The PDK used here is ASAP7 with modified .lib files: the timing, capacitance and power values were changed, while the .lef, .gds and wire RC files are unchanged. All results below are for the modified .lib, and differ from what the original PDK gives.

<file path="src/rtl/config_arbiter.sv">
// Round-robin arbiter merging NUM_SRC configuration-flit sources into one registered output.
// Optional per-source accept counters are enabled with `define CONFIG_ARB_STATS_EN.

package config_arbiter_pkg;
    typedef struct packed {
        logic [7:0]  config_id;
        logic [31:0] payload;
    } config_flit_t;

    localparam logic [7:0] RATE_LIMIT_CONFIG_ID = 8'h2A;
endpackage

module config_arbiter
    import config_arbiter_pkg::*;
#(
    parameter int NUM_SRC = 2,
    parameter int SRC_W   = (NUM_SRC > 1) ? $clog2(NUM_SRC) : 1
`ifdef CONFIG_ARB_STATS_EN
    ,
    parameter int CNT_W   = 32
`endif
) (
    input  logic                            clk,
    input  logic                            rst,
    input  config_flit_t [NUM_SRC-1:0]      in_config_data,
    input  logic [NUM_SRC-1:0]              in_config_valid,
    output logic [NUM_SRC-1:0]              in_config_ready,
    output config_flit_t                    out_config_data,
    output logic                            out_config_valid,
    input  logic                            out_config_ready,
    output logic [SRC_W-1:0]                out_src_id
`ifdef CONFIG_ARB_STATS_EN
    ,
    input  logic                            stats_clear,
    output logic [NUM_SRC-1:0][CNT_W-1:0]   stats_cnt
`endif
);

    config_flit_t     data_q, data_d;
    logic             valid_q, valid_d;
    logic [SRC_W-1:0] id_q, id_d;
    logic [SRC_W-1:0] rr_ptr_q, rr_ptr_d;

    logic             load;
    logic             gnt_vld;
    logic [SRC_W-1:0] gnt_idx;
    logic             accept;

    // Circular search from rr_ptr: walking offsets high-to-low lets the
    // smallest offset with a valid request win.
    always_comb begin
        int               idx;
        logic [SRC_W-1:0] idx_w;
        idx     = 0;
        idx_w   = '0;
        gnt_vld = 1'b0;
        gnt_idx = '0;
        for (int k = NUM_SRC - 1; k >= 0; k--) begin
            idx   = (int'(rr_ptr_q) + k) % NUM_SRC;
            idx_w = SRC_W'(idx);
            if (in_config_valid[idx_w]) begin
                gnt_vld = 1'b1;
                gnt_idx = idx_w;
            end
        end
    end

    always_comb begin
        load            = !valid_q || out_config_ready;
        accept          = rst && load && gnt_vld;
        in_config_ready = '0;
        if (accept) in_config_ready[gnt_idx] = 1'b1;

        data_d   = data_q;
        valid_d  = valid_q;
        id_d     = id_q;
        rr_ptr_d = rr_ptr_q;
        if (load) begin
            valid_d = gnt_vld;
            if (gnt_vld) begin
                data_d   = in_config_data[gnt_idx];
                id_d     = gnt_idx;
                rr_ptr_d = SRC_W'((int'(gnt_idx) + 1) % NUM_SRC);
            end
        end
    end

    always_ff @(posedge clk) begin
        if (!rst) begin
            data_q   <= '0;
            valid_q  <= 1'b0;
            id_q     <= '0;
            rr_ptr_q <= '0;
        end else begin
            data_q   <= data_d;
            valid_q  <= valid_d;
            id_q     <= id_d;
            rr_ptr_q <= rr_ptr_d;
        end
    end

    assign out_config_data  = data_q;
    assign out_config_valid = valid_q;
    assign out_src_id       = id_q;

`ifdef CONFIG_ARB_STATS_EN
    logic [NUM_SRC-1:0][CNT_W-1:0] cnt_q, cnt_d;

    // Clear wins over a same-cycle accept; counters stick at all-ones.
    always_comb begin
        cnt_d = cnt_q;
        for (int i = 0; i < NUM_SRC; i++) begin
            if (stats_clear) begin
                cnt_d[i] = '0;
            end else if (accept && gnt_idx == SRC_W'(i) && cnt_q[i] != {CNT_W{1'b1}}) begin
                cnt_d[i] = cnt_q[i] + CNT_W'(1);
            end
        end
    end

    always_ff @(posedge clk) begin
        if (!rst) cnt_q <= '0;
        else      cnt_q <= cnt_d;
    end

    assign stats_cnt = cnt_q;
`endif

endmodule

</file>
<file path="config.mk">
export PLATFORM = asap7
export DESIGN_NAME = config_arbiter
export DESIGN_NICKNAME = d
export VERILOG_FILES = /design/src/rtl/config_arbiter.sv
export SDC_FILE = /design/constraint.sdc
export NUM_CORES = 1
export LEC_CHECK = 0
export BC_NLDM_LIB_FILES = /design/modified/asap7sc7p5t_AO_RVT_FF_nldm_211120.lib /design/modified/asap7sc7p5t_INVBUF_RVT_FF_nldm_220122.lib /design/modified/asap7sc7p5t_OA_RVT_FF_nldm_211120.lib /design/modified/asap7sc7p5t_SIMPLE_RVT_FF_nldm_211120.lib /design/modified/asap7sc7p5t_SEQ_RVT_FF_nldm_220123.lib
export BUFFER_PORTS_ARGS = -buffer_cell BUFx3_ASAP7_75t_R
export CAP_MARGIN = 15
export CORE_ASPECT_RATIO = 0.75
export CORE_UTILIZATION = 49
export CORNER = BC
export DETAILED_ROUTE_END_ITERATION = 16
export PLACE_DENSITY = 0.91
export SYNTH_ARGS = -nofsm -noshare
export SYNTH_HDL_FRONTEND = slang
export SYNTH_SLANG_ARGS = --single-unit
</file>
<file path="constraint.sdc">
# times in ps, capacitances in fF
create_clock -name clk -period 550 [get_ports clk]
set_input_delay 110 -clock clk [delete_from_list [all_inputs] [get_ports clk]]
set_output_delay 110 -clock clk [all_outputs]
set_load 5 [all_outputs]
</file>
<file path="asap7_excerpts/config.mk">
# Some lines of asap7/config.mk
# The design's config.mk overrides what is set with ?=.
export DONT_USE_CELLS          = *x1p*_ASAP7* *xp*_ASAP7*
export DONT_USE_CELLS          += SDF* ICG*
export IO_PLACER_H             ?= M4
export IO_PLACER_V             ?= M5
export MIN_ROUTING_LAYER       ?= M2
export MIN_CLK_ROUTING_LAYER   ?= M4
export MAX_ROUTING_LAYER       ?= M7
</file>
<file path="asap7_excerpts/tech.lef">
# Some lines of asap7/lef/asap7_tech_1x_201209.lef
LAYER M1
  TYPE ROUTING ;
  DIRECTION VERTICAL ;
  PITCH 0.036 ;
  WIDTH 0.018 ;
END M1
LAYER M2
  TYPE ROUTING ;
  DIRECTION HORIZONTAL ;
  WIDTH 0.018 ;
  PITCH 0.045 0.036 ;
END M2
LAYER M3
  TYPE ROUTING ;
  DIRECTION VERTICAL ;
  PITCH 0.036 ;
  WIDTH 0.018 ;
END M3
LAYER M4
  TYPE ROUTING ;
  DIRECTION HORIZONTAL ;
  PITCH 0.048 ;
  WIDTH 0.024 ;
END M4
LAYER M5
  TYPE ROUTING ;
  DIRECTION VERTICAL ;
  PITCH 0.048 ;
  WIDTH 0.024 ;
END M5
LAYER M6
  TYPE ROUTING ;
  DIRECTION HORIZONTAL ;
  PITCH 0.064 ;
  WIDTH 0.032 ;
END M6
LAYER M7
  TYPE ROUTING ;
  DIRECTION VERTICAL ;
  PITCH 0.064 ;
  WIDTH 0.032 ;
  TYPE ROUTING ;
  DIRECTION VERTICAL ;
END M7
# Some lines of asap7/lef/asap7sc7p5t_28_R_1x_220121a.lef
SITE asap7sc7p5t
  CLASS CORE ;
  SIZE 0.054 BY 0.270 ;
END asap7sc7p5t
</file>
<file path="asap7_excerpts/setRC.tcl">
# Some lines of asap7/setRC.tcl
# kohm/um and fF/um, for estimates until the routed wires are extracted.
set_layer_rc -layer M2 -resistance 4.62311E-02 -capacitance 1.84542E-01
set_layer_rc -layer M3 -resistance 3.63251E-02 -capacitance 1.53955E-01
set_layer_rc -layer M4 -resistance 2.03083E-02 -capacitance 1.89434E-01
set_layer_rc -layer M5 -resistance 1.93005E-02 -capacitance 1.71593E-01
set_layer_rc -layer M6 -resistance 1.18619E-02 -capacitance 1.76146E-01
set_layer_rc -layer M7 -resistance 1.25311E-02 -capacitance 1.47030E-01
set_wire_rc -signal -resistance 3.23151E-02 -capacitance 1.73323E-01
set_wire_rc -clock -resistance 5.13971E-02 -capacitance 1.44549E-01
</file>
<file path="asap7_excerpts/modified/cells.lib">
/* modified .lib: these are not the original PDK's values */
/* An excerpt, not the whole library; the values are the modified ones that the flow read. Cells:
   for some kinds of gate, the type with the most instances after synthesis (run 1). It also covers
   part of the worst setup path after synthesis (run 1). Some of that path's arcs have their delay
   table, with only the index points near the path's slews and loads. The other tables are samples,
   cut to their first index points. Units and nominal conditions, the same in each file, are given
   once. Everything else is left out. */
/* /design/modified/asap7sc7p5t_AO_RVT_FF_nldm_211120.lib (modified) */
library (asap7sc7p5t_AO_RVT_FF_nldm_211120) {
  delay_model : table_lookup;
  capacitive_load_unit (1,ff);
  leakage_power_unit : "1pW";
  time_unit : "1ps";
  voltage_unit : "1V";
  nom_voltage : 0.77;
  lu_table_template (delay_template_7x7_x1) {
    variable_1 : input_net_transition;
    variable_2 : total_output_net_capacitance;
  }
  power_lut_template (power_template_7x7_x1) {
    variable_1 : input_transition_time;
    variable_2 : total_output_net_capacitance;
  }
  cell (AO221x1_ASAP7_75t_R) {
    area : 0.1458;
    leakage_power () {
      value : 56.6729;
    }
    pin (Y) {
      direction : output;
      function : "(A1 * A2) + (B1 * B2) + (C)";
      timing () {
        related_pin : "A1";
        timing_sense : positive_unate;
        timing_type : combinational;
        cell_rise (delay_template_7x7_x1) {
          index_1 ("5, 10");
          index_2 ("0.72, 1.44");
          values ( \
            "22.4818, 25.3669", \
            "23.9934, 26.8824" \
          );
        }
      }
      internal_power () {
        related_pin : "C";
        when : "(!A1 * !A2 * !B1 * !B2)";
        rise_power (power_template_7x7_x1) {
          index_1 ("5, 10");
          index_2 ("0.72, 1.44");
          values ( \
            "0.121396, 0.126258", \
            "0.117834, 0.12247" \
          );
        }
      }
    }
    pin (A1) {
      direction : input;
      capacitance : 0.650254;
    }
    pin (A2) {
      direction : input;
      capacitance : 0.607863;
    }
    pin (B1) {
      direction : input;
      capacitance : 0.707339;
    }
    pin (B2) {
      direction : input;
      capacitance : 0.666607;
    }
    pin (C) {
      direction : input;
      capacitance : 0.662671;
    }
  }
}
/* /design/modified/asap7sc7p5t_INVBUF_RVT_FF_nldm_220122.lib (modified) */
library (asap7sc7p5t_INVBUF_RVT_FF_nldm_211120) {
  lu_table_template (delay_template_7x7_x1) {
    variable_1 : input_net_transition;
    variable_2 : total_output_net_capacitance;
  }
  cell (BUFx2_ASAP7_75t_R) {
    area : 0.0729;
    leakage_power () {
      value : 76.5412;
    }
    pin (Y) {
      direction : output;
      function : "A";
    }
    pin (A) {
      direction : input;
      capacitance : 0.519338;
    }
  }
  cell (BUFx6f_ASAP7_75t_R) {
    area : 0.1458;
    pin (Y) {
      direction : output;
      function : "A";
      timing () {
        related_pin : "A";
        timing_sense : positive_unate;
        timing_type : combinational;
        cell_rise (delay_template_7x7_x1) {
          index_1 ("5, 10, 20, 40, 80");
          index_2 ("2.88, 5.76, 11.52");
          values ( \
            "10.8442, 12.492, 15.3413", \
            "12.3725, 14.0119, 16.8366", \
            "14.8317, 16.4901, 19.327", \
            "18.2007, 19.9056, 22.8135", \
            "22.5699, 24.3759, 27.381" \
          );
        }
      }
    }
    pin (A) {
      direction : input;
      capacitance : 1.19984;
    }
  }
  cell (INVx1_ASAP7_75t_R) {
    area : 0.04374;
    leakage_power () {
      value : 19.8959;
    }
    pin (Y) {
      direction : output;
      function : "!A";
      timing () {
        related_pin : "A";
        timing_sense : negative_unate;
        timing_type : combinational;
        cell_rise (delay_template_7x7_x1) {
          index_1 ("5, 10");
          index_2 ("0.72, 1.44, 2.88");
          values ( \
            "6.69248, 9.2372, 14.2202", \
            "8.59699, 11.4041, 16.3647" \
          );
        }
      }
    }
    pin (A) {
      direction : input;
      capacitance : 0.806785;
    }
  }
}
/* /design/modified/asap7sc7p5t_OA_RVT_FF_nldm_211120.lib (modified) */
library (asap7sc7p5t_OA_RVT_FF_nldm_211120) {
  lu_table_template (delay_template_7x7_x1) {
    variable_1 : input_net_transition;
    variable_2 : total_output_net_capacitance;
  }
  cell (OA21x2_ASAP7_75t_R) {
    area : 0.10206;
    leakage_power () {
      value : 129.048;
    }
    pin (Y) {
      direction : output;
      function : "(A1 * B) + (A2 * B)";
      timing () {
        related_pin : "A1";
        timing_sense : positive_unate;
        timing_type : combinational;
        cell_rise (delay_template_7x7_x1) {
          index_1 ("5, 10");
          index_2 ("1.44, 2.88, 5.76");
          values ( \
            "20.6719, 24.0166, 29.7458", \
            "22.6035, 25.949, 31.6737" \
          );
        }
      }
    }
    pin (A1) {
      direction : input;
      capacitance : 0.568888;
    }
    pin (A2) {
      direction : input;
      capacitance : 0.596611;
    }
    pin (B) {
      direction : input;
      capacitance : 0.585415;
    }
  }
}
/* /design/modified/asap7sc7p5t_SIMPLE_RVT_FF_nldm_211120.lib (modified) */
library (asap7sc7p5t_SIMPLE_RVT_FF_nldm_250407) {
  lu_table_template (delay_template_7x7) {
    variable_1 : input_net_transition;
    variable_2 : total_output_net_capacitance;
  }
  power_lut_template (power_template_7x7) {
    variable_1 : input_transition_time;
    variable_2 : total_output_net_capacitance;
  }
  cell (AND3x1_ASAP7_75t_R) {
    area : 0.08748;
    cell_leakage_power : 39.979;
    leakage_power () {
      value : 39.979;
    }
    pin (Y) {
      direction : output;
      function : "(A * B * C)";
      internal_power () {
        related_pin : "C";
        rise_power (power_template_7x7) {
          index_1 ("5, 10");
          index_2 ("0.72, 1.44, 2.88");
          values ( \
            "0.358504, 0.368239, 0.379988", \
            "0.347933, 0.357563, 0.369348" \
          );
        }
      }
    }
    pin (A) {
      direction : input;
      capacitance : 0.75132;
    }
    pin (B) {
      direction : input;
      capacitance : 0.704314;
    }
    pin (C) {
      direction : input;
      capacitance : 0.74223;
    }
  }
  cell (AND4x2_ASAP7_75t_R) {
    area : 0.11664;
    pin (Y) {
      direction : output;
      function : "(A * B * C * D)";
      timing () {
        related_pin : "C";
        timing_sense : positive_unate;
        timing_type : combinational;
        cell_rise (delay_template_7x7) {
          index_1 ("10, 20");
          index_2 ("5.76, 11.52");
          values ( \
            "48.4424, 60.7446", \
            "50.4187, 62.7227" \
          );
        }
      }
    }
    pin (A) {
      direction : input;
      capacitance : 0.755375;
    }
    pin (B) {
      direction : input;
      capacitance : 0.705688;
    }
    pin (C) {
      direction : input;
      capacitance : 0.703072;
    }
    pin (D) {
      direction : input;
      capacitance : 0.723463;
    }
  }
  cell (NAND2x2_ASAP7_75t_R) {
    area : 0.1458;
    cell_leakage_power : 173.796;
    leakage_power () {
      value : 173.796;
    }
    pin (Y) {
      direction : output;
      function : "(!A) + (!B)";
      timing () {
        related_pin : "A";
        timing_sense : negative_unate;
        timing_type : combinational;
        cell_rise (delay_template_7x7) {
          index_1 ("5, 10, 20");
          index_2 ("1.44, 2.88");
          values ( \
            "9.55077, 12.0526", \
            "11.5923, 14.1093", \
            "15.1592, 18.1721" \
          );
        }
      }
    }
    pin (A) {
      direction : input;
      capacitance : 2.74981;
    }
    pin (B) {
      direction : input;
      capacitance : 2.91051;
    }
  }
  cell (NOR2x1_ASAP7_75t_R) {
    area : 0.08748;
    cell_leakage_power : 40.3682;
    leakage_power () {
      value : 40.3682;
    }
    pin (Y) {
      direction : output;
      function : "(!A * !B)";
      timing () {
        related_pin : "A";
        timing_sense : negative_unate;
        timing_type : combinational;
        cell_rise (delay_template_7x7) {
          index_1 ("5, 10");
          index_2 ("0.72, 1.44, 2.88");
          values ( \
            "5.69748, 7.28375, 10.3863", \
            "6.72087, 8.35777, 11.4758" \
          );
        }
      }
    }
    pin (A) {
      direction : input;
      capacitance : 1.00228;
    }
    pin (B) {
      direction : input;
      capacitance : 1.01585;
    }
  }
  cell (OR2x6_ASAP7_75t_R) {
    area : 0.17496;
    cell_leakage_power : 199.364;
    leakage_power () {
      value : 199.364;
    }
    pin (Y) {
      direction : output;
      function : "(A) + (B)";
      timing () {
        related_pin : "B";
        timing_sense : positive_unate;
        timing_type : combinational;
        cell_rise (delay_template_7x7) {
          index_1 ("10, 20");
          index_2 ("2.88, 5.76");
          values ( \
            "25.8123, 28.6807", \
            "30.5248, 33.3777" \
          );
        }
      }
    }
    pin (A) {
      direction : input;
      capacitance : 1.36894;
    }
    pin (B) {
      direction : input;
      capacitance : 1.3631;
    }
  }
}
/* /design/modified/asap7sc7p5t_SEQ_RVT_FF_nldm_220123.lib (modified) */
library (asap7sc7p5t_SEQ_RVT_FF_nldm_220123) {
  lu_table_template (delay_template_7x7) {
    variable_1 : input_net_transition;
    variable_2 : total_output_net_capacitance;
  }
  power_lut_template (passive_power_template_7x1) {
    variable_1 : input_transition_time;
  }
  cell (DFFHQNx1_ASAP7_75t_R) {
    area : 0.2916;
    leakage_power () {
      value : 106.996;
    }
    pin (QN) {
      direction : output;
      function : "IQN";
      timing () {
        related_pin : "CLK";
        timing_sense : non_unate;
        timing_type : rising_edge;
        cell_rise (delay_template_7x7) {
          index_1 ("5, 10");
          index_2 ("0.72, 1.44");
          values ( \
            "42.8687, 47.0995", \
            "44.8663, 49.0465" \
          );
        }
      }
    }
    pin (CLK) {
      direction : input;
      capacitance : 0.694273;
      internal_power () {
        when : "(!D * !QN)";
        fall_power (passive_power_template_7x1) {
          index_1 ("5, 10");
          values ( \
            "0.766435, 0.760248" \
          );
        }
      }
    }
    pin (D) {
      direction : input;
      capacitance : 0.826395;
    }
    ff (IQN,IQNN) {
      clocked_on : "CLK";
      next_state : "!D";
    }
  }
}
</file>
(results with the modified .lib)
Word level (Yosys, flattened, before mapping)
Cells that the tools add are included.
- $add $sub $neg: 2
- order comparisons: 4
- multiplexer cells: 13
- reduce and logical (&&, ||, !) cells: 6
- operator list (operator ; count):
    $mux W40 ; 2
    $mux W1 ; 9
    $lt A1 B2 Y1 const B ; 3
    $logic_and A1 B1 Y1 ; 3
    $add A1 B1 Y1 const B ; 2
    $mux W2 ; 1
    $reduce_and A2 Y1 ; 1
    $demux W1 S1 ; 1
    $ge A1 B1 Y1 const B ; 1
    $logic_not A1 Y1 ; 1
    $logic_or A1 B1 Y1 ; 1
- register bits after elaboration: 43
- input bits: 85
- output and inout bits: 44
- word-level logic and storage cells: 30

Depth between registers and ports, before layout
Gate-level depths: netlist (run 1).
- depth in word-level cells: 10
- gate-level depth with buffers: 6
- depth with buffers taken out: 3

Worst setup path after synthesis (run 1)
OpenSTA, ideal clock, no wires.
- kind: input to output
- start point: input port out_config_ready
- end point: output port in_config_ready[1]
- arrival time: 221.1 ps
- data required time: 440.0 ps
- slack: 218.9 ps
- stages: 4
- cell sequence: BUFx6f OR2x6 AND4x2 BUFx6f
- cells in the longest elaborated chain, start to end: 4
- ends and longest elaborated chain (what ; RTL line ; RTL):
    start, declared ; 30 ; input logic out_config_ready,
    $logic_or A1 B1 Y1 ; 69 ; load = !valid_q || out_config_ready;
    $logic_and A1 B1 Y1 (2 in a row) ; 70 ; accept = rst && load && gnt_vld;
    $mux W2 ; 72 ; if (accept) in_config_ready[gnt_idx] = 1'b1;
    end, declared ; 27 ; output logic [NUM_SRC-1:0] in_config_ready,
Every way passes these cells.

Worst setup path after layout (run 1)
- start point: input port rst
- end point: output port in_config_ready[0]
- cells in the longest elaborated chain, start to end: 3
- ends and longest elaborated chain (what ; RTL line ; RTL):
    start, declared ; 24 ; input logic rst,
    $logic_and A1 B1 Y1 (2 in a row) ; 70 ;
    $mux W2 ; 72 ;
Every way passes these cells.

Use of the excerpt's cells after synthesis (run 1)
- cells by type (cell type ; count ; area (µm²)):
    INVx1 ; 45 ; 1.968
    DFFHQNx1 ; 43 ; 12.539
    AND3x1 ; 33 ; 2.887
    AO221x1 ; 25 ; 3.645
    OA21x2 ; 14 ; 1.429
    BUFx2 ; 10 ; 0.729
    BUFx6f ; 8 ; 1.166
    OR2x6 ; 1 ; 0.175
    NAND2x2 ; 1 ; 0.146
    AND4x2 ; 1 ; 0.117
    NOR2x1 ; 1 ; 0.087
    other types (10) ; 30 ; 3.922
    all cells ; 212 ; 28.810

Slew, load and delay along the worst setup path after synthesis (run 1)
OpenSTA, ideal clock, no wires.
- kind: input to output
- arrival at the input port: 110.0 ps
- arcs (cell type ; pins ; edges ; input slew (ps) ; load (fF) ; arc delay (ps) ; arrival at the output (ps)):
    BUFx6f ; A->Y ; rise->rise ; 0.0 ; 7.12 ; 11.7 ; 121.7
    OR2x6 ; B->Y ; rise->rise ; 10.1 ; 2.22 ; 25.2 ; 146.9
    AND4x2 ; C->Y ; rise->rise ; 10.5 ; 7.14 ; 51.5 ; 198.4
    BUFx6f ; A->Y ; rise->rise ; 40.0 ; 11.44 ; 22.8 ; 221.1
- arrival time: 221.1 ps
- data required time: 440.0 ps
- slack: 218.9 ps

(results with the modified .lib)
==> results of run 1 <==
==> synthesized netlist by cell type <==
cell,instances,area (um^2)
NAND2x2,1,0.146
AO32x1,7,0.816
NOR2x1,1,0.0875
AND3x1,33,2.89
AND2x2,1,0.0875
BUFx6f,8,1.17
OA21x2,14,1.43
OR2x6,1,0.175
AO22x1,1,0.131
BUFx3,1,0.0875
AOI21x1,1,0.117
BUFx12f,1,0.262
DFFHQNx1,43,12.5
BUFx2,10,0.729
AO221x1,25,3.65
AND4x2,1,0.117
AO221x2,8,1.28
OA211x2,7,0.816
OAI22x1,1,0.146
AO21x1,2,0.175
INVx1,45,1.97
==> worst min-delay path, stage by stage (launching register included) <==
cell	delay (ps)
DFFHQNx1	50
INVx1	11
AO21x1	19
==> stage by stage <==
stage	setup slack, ps	instance area [um^2]	utilization [%]	hold WS [ps]	std cells
after floorplan	219	28.8	-	71.2	212
after global placement	151	39.3	69.0	59.6	370
after detailed placement	149	39.3	69.0	60.4	370
after CTS	148	39.9	70.0	62.7	377
after global routing	132	39.9	70.0	66.5	377
final	134	39.9	70.0	62.9	377
==> cell type report <==
type	instances	area [um^2]	area share, %
Inverter	45	1.97	4.93
Clock inverter	1	0.0875	0.219
Tap cell	48	1.40	3.51
Multi-Input combinational cell	104	12.1	30.2
Clock buffer	6	0.481	1.21
Timing Repair Buffer	130	11.4	28.5
Sequential cell	43	12.5	31.4
==> flip-flops by register name (all words and copies together), names as in the netlist <==
name	count
out_config_valid	1
out_config_data	40
out_src_id	1
rr_ptr_q	1
==> metal layers <==
layer	global-route usage, %	up-vias	wire length, um
M7	0	-	0
M6	0	0	0
M5	4.81	0	53
M4	6.87	67	135
M3	14.7	279	274
M2	20.9	1246	257
M1	-	993	-
==> how the worst max path moves through the flow <==
stage	cells after the start	slack (ps)	end
2_1_floorplan	4	219	in_config_ready[1]
3_3_place_gp	3	151	in_config_ready[0]
3_5_place_dp	3	149	in_config_ready[0]
4_1_cts	3	148	in_config_ready[0]
5_1_grt	3	132	in_config_ready[0]
6_report	3	134	in_config_ready[0]
==> cells by family after synthesis <==
group / share of synthesized area [%]
AND/OR/NAND/NOR: 12.1
AO/OA/AOI/OAI: 29.7
flip-flops: 43.5
buffers and inverters: 14.6
==> power breakdown <==
group / switching [uW] / leakage [uW] / internal (uW)
Clock: 46.4 / 0.000317 / 17.8
Combinational: 45.6 / 0.0140 / 41.8
Sequential: 4.44 / 0.00493 / 137
==> results.cfg, run 1 <==
[status]
status = complete, no violations

[cells_and_area]
fill_cells = 296
antenna_cells = 0
drive_gt1_share_pct = 51.7
area_growth_pct = 38.5
final_cell_mix = BUFx3, INVx1, DFFHQNx1, AND3x1, AO221x1
final_common_cell = BUFx3
final_nets = 414

[timing]
finalHoldViolations = 0
tns_ps = 0
drv_slew = 0
period_needed_ps = 416
slew-limit-headroom_pct = 51.8
setup_viol = 0
rsz0062_at_grt = no
fin_skew_ps = 3.88
max_freq_mhz = 2400
fin_crit_sh_pct = 75.7
worst_pin_slew_ps = 154

[power]
power_density_nw_per_um2 = 7350
leakage_uw = 0.0193
total_power_uw = 293
vdd_ir_drop_max_mv = 1.93

[synth]
yosysUniqueCellTypes = 21
yosysSeqAreaShare_pct = 43.5
syn_avg_cell_area_um2 = 0.136
synth_area_um2 = 28.8
ys_seq_elements = 43
yosysWarnings = 1
syn_inst = 212
syn-num-nets = 297

[global_route]
grt_pass1_wl_mm = 1.15
grt_max_degree = 45
gr-total-overflow = 0
grt_pass1_vias = 2522
grt.total_usage_pct = 9.48

[cts]
clk_latency_ps = 41
root_buffer = BUFx2
path_clk_slew_ps = 33
postCtsSetupBuffers = 0
cts_sinks = 43
cts_resized = 0
clockBufferDepth = 2
postCtsHoldBufs = 0
htreeDepth = 2
cts_tree = done
cts_buffers = 5

[worst_setup_path]
criticalPathCategory = in2out
reg2reg_to = out_config_data[6]
crit_slowest_cell = OA211x2
worstSetupStartpointType = primary input
reg2reg_from = out_config_valid
required_ps = 440
critical-path-max-stage-delay_ps = 102
r2r_slack_ps = 258
crit_buf_inv = 2
ff2ff_path_depth = 4
path_delay_family = compound AO/OA/AOI/OAI gates
crit_top_cell = BUFx3
critPathMaxFanout = 44
end_kind = output port
critPathArrivalTime_ps = 306
cp_cell_sequence = BUFx3 -> OA211x2 -> BUFx3
crit_start = rst

[detailed_routing]
initialDrtViolationCount = 139
wl_per_cell_um = 1.91
drt-total-wl_um = 721
ant_nets = 0
via_per_inst = 6.86
drcViolationCount = 0
drtPass1Iterations = 4
vias = 2585

[run]
cap_violations = 0

[die]
core_um2 = 57.0
start_util_pct = 50.5
io_pins = 129
fp.dieW_um = 10.9
fp-row-count = 24
die_area_um2 = 93.8
die_h_um = 8.64

[worst_hold_path]
min_delay_path_depth = 2
worst_hold_path.endpoint = out_src_id
worstHoldStart = out_src_id
hold_path_class = reg2reg

[placement]
hpwl_um = 548
io_buffers = 128
gp_congestion = 0.547
Power figures use the tool's default switching activity.
==> inputs of run 2 (changes only) <==
--- a/config.mk
+++ b/config.mk
@@ -9,10 +9,10 @@
 export BUFFER_PORTS_ARGS = -buffer_cell BUFx3_ASAP7_75t_R
 export CAP_MARGIN = 15
 export CORE_ASPECT_RATIO = 0.75
-export CORE_UTILIZATION = 49
+export CORE_UTILIZATION = 46
 export CORNER = BC
 export DETAILED_ROUTE_END_ITERATION = 16
-export PLACE_DENSITY = 0.91
+export PLACE_DENSITY = 0.87
 export SYNTH_ARGS = -nofsm -noshare
 export SYNTH_HDL_FRONTEND = slang
 export SYNTH_SLANG_ARGS = --single-unit
==> constraint.sdc (replaced) <==
# times in ps, capacitances in fF
create_clock -name clk -period 408 [get_ports clk]
set_input_delay 81.6 -clock clk [delete_from_list [all_inputs] [get_ports clk]]
set_output_delay 81.6 -clock clk [all_outputs]
set_load 5 [all_outputs]
(results with the modified .lib)
==> run 2 against run 1 <==
Net effect:
- power is 37% higher
- largest cell class unchanged
- combinational power up 35%
- critical path depth unchanged
- setup slack worse by 37 ps
- routed wire length increased by 2.1%
- sequential power up 35%
- flip-flop and latch count did not move
- count of clock-buffer cells in the layout increased by 1
- non-clock buffer count up 1
- critical endpoint is now in_config_ready[1]
==> results.cfg, run 2 (synthesized netlist as in run 1, its figures left out) <==
[status]
status = complete, no violations

[cts]
root_buffer = BUFx2
clk_latency_ps = 40
path_clk_slew_ps = 32
clockBufferDepth = 2
postCtsHoldBufs = 0
cts_buffers = 5
htreeDepth = 2
cts_resized = 0
cts_sinks = 43
cts_tree = done
postCtsSetupBuffers = 0

[worst_setup_path]
worstSetupStartpointType = flop
ff2ff_path_depth = 4
required_ps = 326
criticalPathCategory = reg2out
reg2reg_to = out_config_data[36]
r2r_slack_ps = 136
critPathMaxFanout = 11
reg2reg_from = out_config_valid
end_kind = output port
critPathArrivalTime_ps = 229

[global_route]
grt.total_usage_pct = 9.20
grt_pass1_wl_mm = 1.15
gr-total-overflow = 0
grt_max_degree = 45
grt_pass1_vias = 2437

[die]
fp-row-count = 25
die_area_um2 = 98.6
start_util_pct = 47.0
core_um2 = 61.2
io_pins = 129
fp.dieW_um = 11.1
die_h_um = 8.85

[detailed_routing]
via_per_inst = 6.78
wl_per_cell_um = 1.93
vias = 2584
drcViolationCount = 0
ant_nets = 0
drtPass1Iterations = 4
drt-total-wl_um = 736
initialDrtViolationCount = 166

[worst_hold_path]
worst_hold_path.endpoint = out_config_data[35]
hold_path_class = in2reg
min_delay_path_depth = 2
worstHoldStart = in_config_data[35]

[timing]
fin_skew_ps = 3.50
period_needed_ps = 311
finalHoldViolations = 0
finalWorstSetupSlack_ps = 97.1
max_freq_mhz = 3220
tns_ps = 0
fin_crit_sh_pct = 76.2
slew-limit-headroom_pct = 67.4
drv_slew = 0
setup_viol = 0
rsz0062_at_grt = no
worst_pin_slew_ps = 104

[cells_and_area]
final_nets = 415
antenna_cells = 0
fin_util_pct = 65.6
final_common_cell = BUFx3
area_growth_pct = 39.4
largest_reg_flops = 40
drive_gt1_share_pct = 52.0
final_cell_mix = BUFx3, INVx1, DFFHQNx1, AND3x1, AO221x1
fin_area_um2 = 40.2

[run]
cap_violations = 0

[placement]
gp_congestion = 0.570
hpwl_um = 564
placedInstanceArea_um2 = 39.5
io_buffers = 128
place_ws_ps = 128

[power]
vdd_ir_drop_max_mv = 2.40
total_power_uw = 402
leakage_uw = 0.0194
power_density_nw_per_um2 = 10000
-- run 2: cell types whose count changed in the layout (fill, tap and decap cells not counted) --
cell / change
BUFx3: +1
BUFx5: +1
INVx3: +1
INVx4: -1
-- run 2: area by class of cell --
cell class	count	area (um^2)
tap	50	1.46
inverter	45	1.97
fill	307	21.1
clock inverter	1	0.0729
timing repair buffer	131	11.5
sequential	43	12.5
multi-input combinational	104	12.1
clock buffer	7	0.598
-- run 2: how the worst max path moves through the flow --
| stage | start | to | slack (ps) | cells past startpoint |
|---|---|---|---|---|
| final | out_config_valid | in_config_ready[1] | 97 | 3 |
| after global placement | rst | in_config_ready[0] | 129 | 3 |
| after floorplan | out_config_ready | in_config_ready[1] | 134 | 4 |
| after CTS | out_config_valid | in_config_ready[1] | 96 | 3 |
| after detailed placement | rst | in_config_ready[0] | 128 | 3 |
| after global routing | out_config_valid | in_config_ready[0] | 87 | 3 |
-- run 2: power breakdown --
part / total [uW] / leakage, uW / internal [uW] / switching [uW]
logic: 118 / 0.0141 / 56.5 / 61.6
registers: 191 / 0.00493 / 185 / 5.98
clock network: 92.9 / 0.000393 / 30.4 / 62.6
-- run 2: critical path, cell delays in order, from the launching register on --
cell and delay (ps):
DFFHQNx1 86, OR2x6 45, AND4x2 38, BUFx3 19
-- run 2: stage by stage --
step / instances / hold WS [ps]
after global routing: 381 / 47.4
final: 381 / 50.7
after CTS: 381 / 49.8
after detailed placement: 373 / 60.2
after global placement: 373 / 59.9
after floorplan: 212 / 71.2
-- run 2: per-layer routing --
layer	track usage, %	wire (um)	vias up
M1	-	-	996
M2	20.4	272	1272
M3	15.1	289	250
M4	6.47	127	66
M5	3.53	47	0
M6	0	0	0
M7	0	0	-
==> inputs of run 3 (changes only) <==
==> constraint.sdc (replaced) <==
# times in ps, capacitances in fF
create_clock -name clk -period 295 [get_ports clk]
set_input_delay 59 -clock clk [delete_from_list [all_inputs] [get_ports clk]]
set_output_delay 59 -clock clk [all_outputs]
set_load 5 [all_outputs]
(results with the modified .lib)
==> run 3 against run 2 <==
Net effect:
- flip-flop and latch count unchanged
- die area is the same
- power is 37% higher
- routed wire length rose by 2.2%
- non-clock buffer count rose by 4
- clock power rose by 30%
- count of clock-buffer cells in the layout down 2
- via count is 0.66% higher
- first-iteration DRC count shrank 14%
- final cell count is 1.0% higher
- critical endpoint unchanged
- highest routed layer unchanged
==> results.cfg, run 3 (synthesized netlist as in run 1, its figures left out) <==
[detailed_routing]
drtPass1Iterations = 5
ant_nets = 0
initialDrtViolationCount = 142
wl_per_cell_um = 1.95
via_per_inst = 6.76
drcViolationCount = 0
drt-total-wl_um = 752
vias = 2601

[cts]
cts_resized = 0
postCtsHoldBufs = 0
path_clk_slew_ps = 36
root_buffer = BUFx2
postCtsSetupBuffers = 0
cts_sinks = 43
htreeDepth = 2
clockBufferDepth = 2
cts_buffers = 5
clk_latency_ps = 41
cts_tree = done

[worst_setup_path]
crit_slowest_cell = DFFHQNx1
crit_start = rr_ptr_q
end_kind = output port
crit_buf_inv = 1
ff2ff_path_depth = 4
worstSetupStartpointType = flop
critPathArrivalTime_ps = 222
critPathMaxFanout = 9
required_ps = 236
cp_cell_sequence = NAND2x2 -> AND4x2 -> BUFx3
path_delay_family = simple AND/OR/NAND/NOR gates
worst-path-stages = 3
criticalPathCategory = reg2out
reg2reg_from = out_config_valid
critical-path-max-stage-delay_ps = 79

[placement]
io_buffers = 128
placedInstanceArea_um2 = 39.8
place_ws_ps = 60.5
gp_congestion = 0.576
hpwl_um = 589

[global_route]
grt_pass1_wl_mm = 1.16
grt_max_degree = 36
grt_pass1_vias = 2468
gr-total-overflow = 0
grt.total_usage_pct = 9.27

[timing]
fin_skew_ps = 4.20
fin_crit_sh_pct = 95.4
finalHoldViolations = 0
worst_pin_slew_ps = 70.9
period_needed_ps = 281
tns_ps = 0
setup_viol = 0
drv_slew = 0
max_freq_mhz = 3550
slew-limit-headroom_pct = 77.9
rsz0062_at_grt = no
finalWorstSetupSlack_ps = 13.6
hold_ws_ps = 28.1

[die]
die_h_um = 8.85
io_pins = 129
fp-row-count = 25
die_area_um2 = 98.6
core_um2 = 61.2
fp.dieW_um = 11.1
start_util_pct = 47.0

[run]
cap_violations = 0

[cells_and_area]
antenna_cells = 0
drive_gt1_share_pct = 52.5
largest_reg_flops = 40
ff_latch_area_um2 = 12.5
multi_input_area_um2 = 12.1
fin_area_um2 = 40.4
final_common_cell = BUFx3
final_cell_mix = BUFx3, INVx1, DFFHQNx1, AND3x1, AO221x1
fill_cells = 313
area_growth_pct = 40.3
final_nets = 419

[power]
total_power_uw = 550
vdd_ir_drop_max_mv = 3.17
power_density_nw_per_um2 = 13600
leakage_uw = 0.0195

[worst_hold_path]
hold_path_class = in2reg
min_delay_path_depth = 2
worstHoldStart = in_config_data[50]

[status]
status = complete, no violations
-- run 3: changes by cell type in the layout (fill, tap and decap cells not counted) --
cell	change
BUFx3	+4
BUFx5	-2
INVx3	+2
-- run 3: final timing paths --
path	endpoint	slack, ps
max	in_config_ready[1]	14
min	out_config_data[10]	28
min reg2reg	out_src_id	63
max reg2reg	out_config_data[38]	54
-- run 3: through the flow --
step	util, %	instances
3_3_place_gp	65.0	377
6_report	66.0	385
4_1_cts	66.0	385
3_5_place_dp	65.0	377
2_1_floorplan	-	212
5_1_grt	66.0	385
-- run 3: area by class of cell --
type	count	area share (%)
flip-flops and latches	43	31.0
repair buffers	135	29.2
well taps	50	3.61
multi-input cells	104	29.8
inverters	45	4.87
clock inverters	3	0.541
clock buffers	5	0.902
-- run 3: routing by layer --
metal,global-route usage [%],wire [um]
M2,20.2,262
M3,15.4,307
M4,6.35,132
M5,3.88,50
M6,0,0
M7,0,0
-- run 3: power by group --
part	internal, uW	switching [uW]
clock	27.9	92.8
combinational	79.2	85.9
sequential	256	8.07
total	363	187
